--- config.mk ---
export PLATFORM = ihp-sg13g2
export DESIGN_NAME = motor_ramp_ctrl
export DESIGN_NICKNAME = d
export VERILOG_FILES = /design/src/rtl/motor_pkg.sv /design/src/rtl/step_timer.sv /design/src/rtl/motor_ramp_ctrl.sv
export SDC_FILE = /design/constraint.sdc
export NUM_CORES = 1
export LEC_CHECK = 0
export ABC_AREA = 1
export BUFFER_PORTS_ARGS = -buffer_cell sg13g2_buf_2
export CORE_AREA = 25 25 88 91
export DETAILED_ROUTE_END_ITERATION = 12
export DIE_AREA = 0 0 113 116
export PLACE_DENSITY = 0.75
export SLEW_MARGIN = 40
export SYNTH_ARGS = -nofsm -noshare
export SYNTH_HDL_FRONTEND = slang
export SYNTH_SLANG_ARGS = --single-unit
--- constraint.sdc ---
create_clock -name Clk -period 1.9 [get_ports Clk]
set_input_delay 0.19 -clock Clk [delete_from_list [all_inputs] [get_ports Clk]]
set_output_delay 0.19 -clock Clk [all_outputs]
set_load 0.01 [all_outputs]
--- src/rtl/motor_pkg.sv ---
// motor_pkg: shared state encoding and duty-code constants for the hoist motor ramp controller
package motor_pkg;
  typedef enum logic [2:0] {IDLE, ACCEL, CRUISE, DECEL, HALT} state_t;
  localparam logic [1:0] DUTY_0  = 2'b00;
  localparam logic [1:0] DUTY_25 = 2'b01;
  localparam logic [1:0] DUTY_50 = 2'b10;
  localparam logic [1:0] DUTY_75 = 2'b11;
endpackage

--- src/rtl/step_timer.sv ---
// step_timer: prescaler counting 0..STEP_CYCLES-1, tick at terminal count; ports Clk, Reset, clr (sync clear), tick
module step_timer #(
  parameter int STEP_CYCLES = 64
) (
  input  logic Clk,
  input  logic Reset,
  input  logic clr,
  output logic tick
);
  logic [15:0] cnt;
  assign tick = cnt == 16'(STEP_CYCLES - 1);
  always_ff @(posedge Clk or posedge Reset)
    if (Reset) cnt <= '0;
    else cnt <= (clr || tick) ? '0 : cnt + 16'd1;
endmodule

--- src/rtl/motor_ramp_ctrl.sv ---
// motor_ramp_ctrl: soft start/stop duty ramp for the hoist motor, direction latched only when stopped
// Ports: Clk, Reset (async, active-high), Move, DirReq, EStop (only with MOTOR_ESTOP_EN),
//        DutyCycle[1:0], MotorDir, AtSpeed, Stopped
module motor_ramp_ctrl
  import motor_pkg::*;
#(
  parameter int STEP_CYCLES = 64
) (
  input  logic       Clk,
  input  logic       Reset,
  input  logic       Move,
  input  logic       DirReq,
`ifdef MOTOR_ESTOP_EN
  input  logic       EStop,
`endif
  output logic [1:0] DutyCycle,
  output logic       MotorDir,
  output logic       AtSpeed,
  output logic       Stopped
);
  state_t     state, state_n;
  logic [1:0] duty_n;
  logic       dir_n, tick, clr, halt_req;
`ifdef MOTOR_ESTOP_EN
  assign halt_req = EStop;
`else
  assign halt_req = 1'b0;
`endif
  // Prescaler restarts on every state change and is held idle while parked
  assign clr = (state_n != state) || (state == IDLE) || (state == HALT);
  step_timer #(.STEP_CYCLES(STEP_CYCLES)) u_timer (
    .Clk  (Clk),
    .Reset(Reset),
    .clr  (clr),
    .tick (tick)
  );
  always_comb begin
    state_n = state;
    duty_n  = DutyCycle;
    dir_n   = MotorDir;
    case (state)
      IDLE: if (Move) begin
        state_n = ACCEL;
        dir_n   = DirReq;
      end
      ACCEL: if (!Move) state_n = DECEL;
      else if (tick) begin
        duty_n  = (DutyCycle == DUTY_75) ? DUTY_75 : DutyCycle + 2'd1;
        state_n = (duty_n == DUTY_75) ? CRUISE : ACCEL;
      end
      CRUISE: state_n = Move ? CRUISE : DECEL;
      // A reverse request is ignored here; it is re-sampled once IDLE is reached
      DECEL: if (Move && DirReq == MotorDir) state_n = ACCEL;
      else if (tick) begin
        duty_n  = (DutyCycle == DUTY_0) ? DUTY_0 : DutyCycle - 2'd1;
        state_n = (duty_n == DUTY_0) ? IDLE : DECEL;
      end
      HALT: state_n = Move ? HALT : IDLE;
      default: state_n = IDLE;
    endcase
    if (halt_req) begin
      state_n = HALT;
      duty_n  = DUTY_0;
    end
  end
  always_ff @(posedge Clk or posedge Reset)
    if (Reset) begin
      state     <= IDLE;
      DutyCycle <= DUTY_0;
      MotorDir  <= 1'b0;
    end else begin
      state     <= state_n;
      DutyCycle <= duty_n;
      MotorDir  <= dir_n;
    end
  assign AtSpeed = state == CRUISE;
  assign Stopped = state == IDLE;
endmodule

==> results of run 1 <==
==> layer usage <==
metal / track usage / wire length (um) / share of wire
Metal2: 0.0992 / 1830 / 0.58
Metal5: 0 / 0 / 0
Metal4: 0 / 76 / 0.024
Metal3: 0.0521 / 1250 / 0.39
==> cells in the final DEF (no fill, tap or decap), types with 4 or more instances in the layout <==
master     n
nor2_1    28
nand2_1   15
nor3_1    15
inv_1     25
a21oi_1    5
buf_2     13
dfrbpq_1  22
o21ai_1    8
nand3_1    5
buf_1      4
==> final cells by class <==
type	instances	area [um^2]	area share
timing repair buffer	12	102	0.0458
inverter	24	132	0.0597
multi-input combinational	96	849	0.383
sequential	22	1080	0.486
clock buffer	5	45.4	0.0205
clock inverter	2	10.9	0.00491
==> kinds of logic (layout without fill, tap and decap cells) <==
group / after synthesis / in the layout / share of synthesized area
DFF: 22 / 22 / 0.521
and+or+nand+nor: 82 / 82 / 0.347
buffers and inverters: 25 / 43 / 0.0684
AOI/OAI and AO/OA: 14 / 14 / 0.0632
==> Yosys cell counts <==
library cell and count:
dfrbpq_1 22, o21ai_1 8, nand2_1 15, nand2_2 2
buf_2 1, nor3_1 15, nand2b_2 1, nor2_1 28
nor2b_2 2, inv_2 1, nand4_1 3, nor4_1 2
a21o_1 1, and4_1 1, nor2b_1 2, nand2b_1 2
and2_1 1, inv_1 23, nand3_1 5, a21oi_1 5
nor3_2 3
==> worst max-delay path by stage <==
stage / end / slack, ns
2_1_floorplan: u_timer.cnt[15] / 0.60
3_3_place_gp: u_timer.cnt[13] / 0.40
3_5_place_dp: u_timer.cnt[13] / 0.33
4_1_cts: u_timer.cnt[13] / 0.31
5_1_grt: u_timer.cnt[12] / 0.12
6_report: u_timer.cnt[13] / 0.31
==> report_power, final <==
| group | internal, W | switching, W |
|---|---|---|
| Sequential | 0.000687 | 0.0000304 |
| Clock | 0.0000558 | 0.0000962 |
| Combinational | 0.0000843 | 0.000163 |
==> through the flow <==
step	worst slack [ns]	util	total power, W	instance area [um^2]	cells
final	0.309	0.553	0.00112	2220	161
after global routing	0.121	0.553	0.00118	2220	161
after CTS	0.305	0.553	0.00112	2220	161
after detailed placement	0.334	0.539	0.000978	2160	154
after global placement	0.403	0.539	0.000964	2160	154
after floorplan	0.597	-	0.000900	2070	143
==> worst register-to-register path, stage delays in order (launching register included) <==
cell	delay (ns)
dfrbpq_1	0.22
nand2_2	0.08
nor3_2	0.13
nand2_1	0.11
nor2b_2	0.10
and2_1	0.15
nand2_1	0.09
nand2b_1	0.05
nand2_1	0.07
nor2_1	0.06
nor2_1	0.09
inv_2	0.08
buf_1	0.17
nor3_1	0.07
==> sequential cells by signal, summed over array words and instances (netlist names) <==
name         flops
state            3
u_timer.cnt     16
DutyCycle        2
MotorDir         1
==> results.cfg, run 1 <==
[sta]
worst_pin_slew_ns = 0.226
drv_slew = 0
clock_skew_ns = 0.00531
grt_setup_unrepaired = no
drv_fanout = 0
hold_viol = 0
min_period_ns = 1.59
setup_viol_count_final = 0
fin_crit_sh = 0.837
fmax_mhz = 629
timing.hold.ws_ns = 0.217
slew_headroom = 0.910
tns_ns = 0

[grt]
gr-total-overflow = 0
antenna_found_initial = 0
first_global_vias = 951
grt_max_degree = 9
grt_use_total = 0.0366
grt_pass1_wl_mm = 5.48

[worst_setup_path]
reg2reg_depth = 13
worstSetupPathType = register to register
crit_arrival_ns = 1.66
crit_path_start_kind = register
r2r_end = u_timer.cnt[13]
r2r-start = u_timer.cnt[0]
cpLargestDelayFamily = simple AND/OR/NAND/NOR gates
cp_common_cell = nand2_1
path_buf_inv = 2
cp.depth = 13
crit_start = u_timer.cnt[0]
rrSetupSlack_ns = 0.31
cp_slowest_cell = dfrbpq_1
worstPathRequired_ns = 1.97
crit_path_end_kind = register
path_cells = nand2_2 -> nor3_2 -> nand2_1 -> nor2b_2 -> and2_1 -> nand2_1 -> nand2b_1 -> nand2_1 -> nor2_1 -> nor2_1 -> inv_2 -> buf_1 -> nor3_1
worstPathMaxFanout = 8
crit_path_max_incr_delay_ns = 0.22

[run_status]
status = finished clean

[drt]
via_per_inst = 5.95
drtIter0Drc = 78
firstDrtPassIters = 4
drc = 0
wl_mm = 3.16
ant_nets = 0
routedWlPerCell_um = 19.6
vias = 958

[placed_design]
io_buffer_count = 8
place_hpwl_mm = 2.47
place_congestion = 0.493

[floorplanning]
coreArea_mm2 = 0.00401
die_w_um = 113
die_area_mm2 = 0.0131
die_y_um = 116
initial_utilization = 0.516
ioPinCount = 9
n_tap_cell = 0
rows = 17

[job]
cap_violations = 0

[cells_and_area]
n_antenna_cell = 0
area_growth_pct = 7.19
drive_above_1_share = 0.137
final_nets = 165
nFillCells = 245

[clock_network]
root_buffer = buf_2
cts-htree-levels = 2
clkLatencyLatePin_ns = 0.19
cts_made_buffers = 5
cts_resized = 0
clockBufferDepth = 2
clkSlewWorstSetupHoldPaths_ns = 0.07
tritoncts = built
hold_buffers = 0
post-cts-setup-buffer-count = 0
cts_num_sinks = 22

[power_and_ir_drop]
p_per_area_mw_per_mm2 = 504
vdd_ir_drop_max_v = 0.00318
p_leak_nw = 118

[yosys]
synth.top_cell.area_share = 0.521
yosysTopAreaCell = dfrbpq_1
yosys-top-cells-area = dfrbpq_1 (52%), nor2_1 (9.8%), nor3_1 (6.6%)
synthesis.nets = 147
syn_avg_cell_area_um2 = 14.5
yosysWarnings = 1
synthCells = 143
ys_ff_latch = 22
ys_seq_area_frac = 0.521
netlist_area_mm2 = 0.00207
yosysUniqueCellTypes = 21

[min_path]
min_to = MotorDir
hold_class = primary input to register
hold_depth = 3
worstHoldStart = DirReq
Power figures use the tool's default switching activity.
==> run 2, diff against run 1 <==
Clock period 1.9 ns to 1.64 ns, I/O delays scaled along.
==> run 2 against run 1 <==
Clock power is 16% higher. Clock skew is 0.0023 ns higher. Power is 17% higher. Die area stayed put. Worst hold slack worse by 0.028 ns. Count of clock-buffer cells in the layout stayed put. Non-clock buffer count is 2 higher. Utilization is 0.72 points higher. Maximum frequency is 3.8% higher. First-iteration DRC count is 28% higher. Combinational power is 23% higher. Largest cell class unchanged.
==> results.cfg, run 2 (synthesized netlist as in run 1, its figures left out) <==
[run_status]
status = finished clean

[worst_setup_path]
worstPathRequired_ns = 1.73
r2r-start = u_timer.cnt[0]
reg2reg_depth = 9
worstPathMaxFanout = 4
crit_path_end_kind = register
worstSetupPathType = register to register
crit_arrival_ns = 1.62
cpLargestDelayFamily = simple AND/OR/NAND/NOR gates
cp_slowest_cell = dfrbpq_2
path_buf_inv = 0
cp_common_cell = nor3_2
crit_path_max_incr_delay_ns = 0.21
r2r_end = u_timer.cnt[15]
crit_path_start_kind = register
rrSetupSlack_ns = 0.11
path_cells = nand2_2 -> nor3_2 -> nand4_1 -> nor3_2 -> nand4_1 -> nor3_2 -> nand2_2 -> nand2b_2 -> nor2b_2

[min_path]
hold_depth = 3
worstHoldStart = DirReq
min_to = MotorDir
hold_class = primary input to register

[job]
cap_violations = 0

[cells_and_area]
final_nets = 167
drive_above_1_share = 0.160
utilization = 0.560
largest_reg_flops = 16
finalNonFillerCells = 163
final_cell_mix = nor2_1 (28), inv_1 (25), dfrbpq_1 (21), nor3_1 (15), nand2_1 (14)
top_register = u_timer.cnt
layout_commonest_cell = nor2_1
reg_top3 = u_timer.cnt (16), state (3), DutyCycle (2)
area_growth_pct = 8.60
n_antenna_cell = 0

[sta]
setup_viol_count_final = 0
min_period_ns = 1.53
slew_headroom = 0.913
worst_pin_slew_ns = 0.219
fin_crit_sh = 0.935
fmax_mhz = 652
hold_viol = 0
drv_slew = 0
drv_fanout = 0
tns_ns = 0
finalWorstSetupSlack_ns = 0.107
clock_skew_ns = 0.00762

[floorplanning]
ioPinCount = 9
die_area_mm2 = 0.0131
die_y_um = 116
die_w_um = 113
coreArea_mm2 = 0.00401
rows = 17
n_tap_cell = 0
initial_utilization = 0.516

[placed_design]
place_hpwl_mm = 2.44
place_congestion = 0.492
io_buffer_count = 8
pre_cts_ws_ns = 0.133
place_inst = 154

[drt]
vias = 989
ant_nets = 0
firstDrtPassIters = 4
drtIter0Drc = 100
drc = 0
wl_mm = 3.25
via_per_inst = 6.07
routedWlPerCell_um = 19.9

[power_and_ir_drop]
p_per_area_mw_per_mm2 = 583
total_power_w = 0.00131
p_leak_nw = 118
vdd_ir_drop_max_v = 0.00534

[clock_network]
root_buffer = buf_2
clkLatencyLatePin_ns = 0.20
cts_num_sinks = 22
cts_made_buffers = 5
hold_buffers = 0
clockBufferDepth = 2
cts-htree-levels = 2
clkSlewWorstSetupHoldPaths_ns = 0.07
tritoncts = built

[grt]
use_metal4 = 0
grt_use_total = 0.0382
grt_max_degree = 9
use_metal3 = 0.0535
gr-total-overflow = 0
grt_pass1_wl_mm = 5.62
first_global_vias = 962
busiest_layer = Metal2
antenna_found_initial = 0
grt_use_metal2 = 0.104
==> run 2: worst max path at each step <==
stage | from | to | slack, ns | depth (start not counted)
after floorplan | u_timer.cnt[0] | u_timer.cnt[15] | 0.34 | 9
after global placement | u_timer.cnt[0] | u_timer.cnt[13] | 0.19 | 13
after detailed placement | u_timer.cnt[0] | u_timer.cnt[13] | 0.13 | 13
after CTS | u_timer.cnt[0] | u_timer.cnt[13] | 0.12 | 13
after global routing | u_timer.cnt[0] | u_timer.cnt[13] | -0.02 | 13
final | u_timer.cnt[0] | u_timer.cnt[15] | 0.11 | 9
==> run 2: routing by layer <==
layer / routed length (um) / share of wire
Metal5: 0 / 0
Metal4: 102 / 0.031
Metal3: 1270 / 0.39
Metal2: 1870 / 0.58
==> run 2: layout make-up <==
| type | count | area [um^2] |
|---|---|---|
| Clock buffer | 5 | 45.4 |
| Clock inverter | 2 | 10.9 |
| Fill cell | 229 | 1760 |
| Inverter | 24 | 132 |
| Multi-Input combinational cell | 96 | 855 |
| Sequential cell | 22 | 1080 |
| Timing Repair Buffer | 14 | 123 |
==> run 2: worst min-delay path: cells and delay by family <==
family | cells | cell delay, ns
buffers and inverters | 2 | 0.12
AO/OA/AOI/OAI | 1 | 0.07
==> run 2: power breakdown <==
group	switching [W]	internal, W
registers	0.0000327	0.000798
logic	0.000193	0.000109
clock network	0.000112	0.0000646
==> run 2: repair_timing <==
item | in CTS | in global routing
resized for setup | 0 | 4
endpoints found under the setup margin | 0 | 9
setup buffers | 0 | 2
==> run 2: metrics by stage <==
step / hold slack [ns] / cell area (um^2)
floorplan: 0.259 / 2070
detailed placement: 0.277 / 2160
CTS: 0.169 / 2220
global route: 0.163 / 2250
global placement: 0.268 / 2160
finish: 0.189 / 2250
==> run 3, diff against run 2 <==
Settings changed: BUFFER_PORTS_ARGS -buffer_cell sg13g2_buf_2 to -buffer_cell sg13g2_buf_4, CTS_CLUSTER_DIAMETER set to 100.
Clock period 1.64 ns to 1.5 ns, I/O delays scaled along.
==> run 3 against run 2 <==
Sequential share of layout area shrank 3.1 points. Setup slack lost 0.054 ns. Utilization grew 3.9 points. First-iteration DRC count shrank 22%. Sequential cell count is the same. Critical path depth grew 1. Wire length grew 13%. Critical endpoint is now u_timer.cnt[14]. Highest routed layer unchanged.
==> results.cfg, run 3 (synthesized netlist as in run 1, its figures left out) <==
[run_status]
status = finished clean

[cells_and_area]
utilization = 0.600
reg_top3 = u_timer.cnt (16), state (3), DutyCycle (2)
n_antenna_cell = 0
final_cell_mix = nor2_1 (26), inv_1 (25), dfrbpq_1 (20), buf_1 (16)
top_register = u_timer.cnt
drive_above_1_share = 0.177
nFillCells = 202
largest_reg_flops = 16
final_nets = 179
area_growth_pct = 16.2
layout_commonest_cell = nor2_1

[floorplanning]
die_area_mm2 = 0.0131
coreArea_mm2 = 0.00401
die_w_um = 113
die_y_um = 116
rows = 17
ioPinCount = 9
n_tap_cell = 0
initial_utilization = 0.516

[drt]
drtIter0Drc = 78
via_per_inst = 6.00
vias = 1050
firstDrtPassIters = 4
ant_nets = 0
drc = 0
routedWlPerCell_um = 21.0
wl_mm = 3.67

[worst_setup_path]
endpoint = u_timer.cnt[14]
rrSetupSlack_ns = 0.05
worstSetupPathType = register to register
crit_path_max_incr_delay_ns = 0.21
worstPathMaxFanout = 4
worstPathRequired_ns = 1.58
reg2reg_depth = 10
crit_path_start_kind = register
crit_path_end_kind = register
r2r-start = u_timer.cnt[0]
crit_start = u_timer.cnt[0]
cp_slowest_cell = dfrbpq_2
r2r_end = u_timer.cnt[14]
cp_common_cell = nor3_2
crit_arrival_ns = 1.53
path_cells = nand2_2 -> nor3_2 -> nand4_1 -> nor3_2 -> nand4_1 -> buf_2 -> nor3_2 -> buf_1 -> o21ai_1 -> nor2b_1

[grt]
antenna_found_initial = 0
grt_use_total = 0.0408
grt_max_degree = 9
grt_pass1_wl_mm = 5.90
gr-total-overflow = 0
first_global_vias = 979

[clock_network]
hold_buffers = 0
clkLatencyLatePin_ns = 0.20
root_buffer = buf_2
cts_made_buffers = 5
clkSlewWorstSetupHoldPaths_ns = 0.07
cts-htree-levels = 2
clockBufferDepth = 2
tritoncts = built
cts_num_sinks = 22

[placed_design]
io_buffer_count = 8
place_hpwl_mm = 2.70
place_congestion = 0.492

[power_and_ir_drop]
p_per_area_mw_per_mm2 = 621
vdd_ir_drop_max_v = 0.00532
p_leak_nw = 116

[sta]
grt_setup_unrepaired = yes
worst_pin_slew_ns = 0.226
clock_skew_ns = 0.00539
fin_crit_sh = 0.965
drv_fanout = 0
slew_headroom = 0.910
drv_slew = 0
setup_viol_count_final = 0
hold_viol = 0
tns_ns = 0
min_period_ns = 1.45
fmax_mhz = 691

[job]
cap_violations = 0

[min_path]
hold_class = primary input to register
worstHoldStart = DirReq
[run 3: cell types whose count changed in the layout (fill, tap and decap cells not counted)]
cell	delta
buf_1	+11
nor3_1	-1
nor3_2	+1
nor2_1	-2
nor2_2	+2
buf_4	+7
dfrbpq_1	-1
buf_8	+1
buf_2	-7
dfrbpq_2	+1
[run 3: metal layers]
layer	wire (um)	track usage	vias to the layer above
Metal3	1460	0.0577	41
Metal4	153	0.00176	0
Metal5	0	0	-
Metal2	2060	0.109	468
Metal1	-	-	541
[run 3: how the worst min path moves through the flow]
| stage | to | slack, ns | cells past startpoint |
|---|---|---|---|
| after detailed placement | u_timer.cnt[0] | 0.29 | 1 |
| after global routing | state[2] | 0.13 | 3 |
| after global placement | u_timer.cnt[0] | 0.27 | 1 |
| after CTS | state[2] | 0.14 | 3 |
| final | MotorDir | 0.16 | 3 |
| after floorplan | u_timer.cnt[0] | 0.26 | 1 |
[run 3: worst max-delay path, delay by kind of cell, from the launching register on]
kind                   cells  cell delay, ns
AO/OA/AOI/OAI              1            0.06
buffers and inverters      2            0.21
flip-flops                 1            0.21
AND/OR/NAND/NOR            7            0.84
[run 3: timing repair]
action                     in CTS  in global routing
resized for setup               0                  7
setup endpoints to repair       1                 16
pin swaps                       4                  7
setup buffers                   5                  7
[run 3: final cells by class]
class,count,area (um^2),share of cell area
Inverter,24,132,0.0551
Timing Repair Buffer,26,265,0.110
Sequential cell,22,1080,0.450
Clock buffer,5,45.4,0.0189
Clock inverter,2,10.9,0.00453
Multi-Input combinational cell,96,869,0.362
[run 3: power breakdown]
group          total, W  switching [W]  internal [W]
combinational  0.000384       0.000223      0.000161
sequential     0.000913      0.0000389      0.000874
clock          0.000197       0.000126     0.0000707
[run 3: stage by stage]
step	cell area, um^2	std cells	setup slack, ns	power, W	hold WS (ns)
2_1_floorplan	2070	143	0.197	0.00114	0.259
3_3_place_gp	2240	156	0.100	0.00128	0.267
3_5_place_dp	2240	156	0.00986	0.00129	0.291
4_1_cts	2330	168	0.00668	0.00148	0.142
5_1_grt	2400	175	-0.0643	0.00158	0.128
6_report	2400	175	0.0530	0.00149	0.159
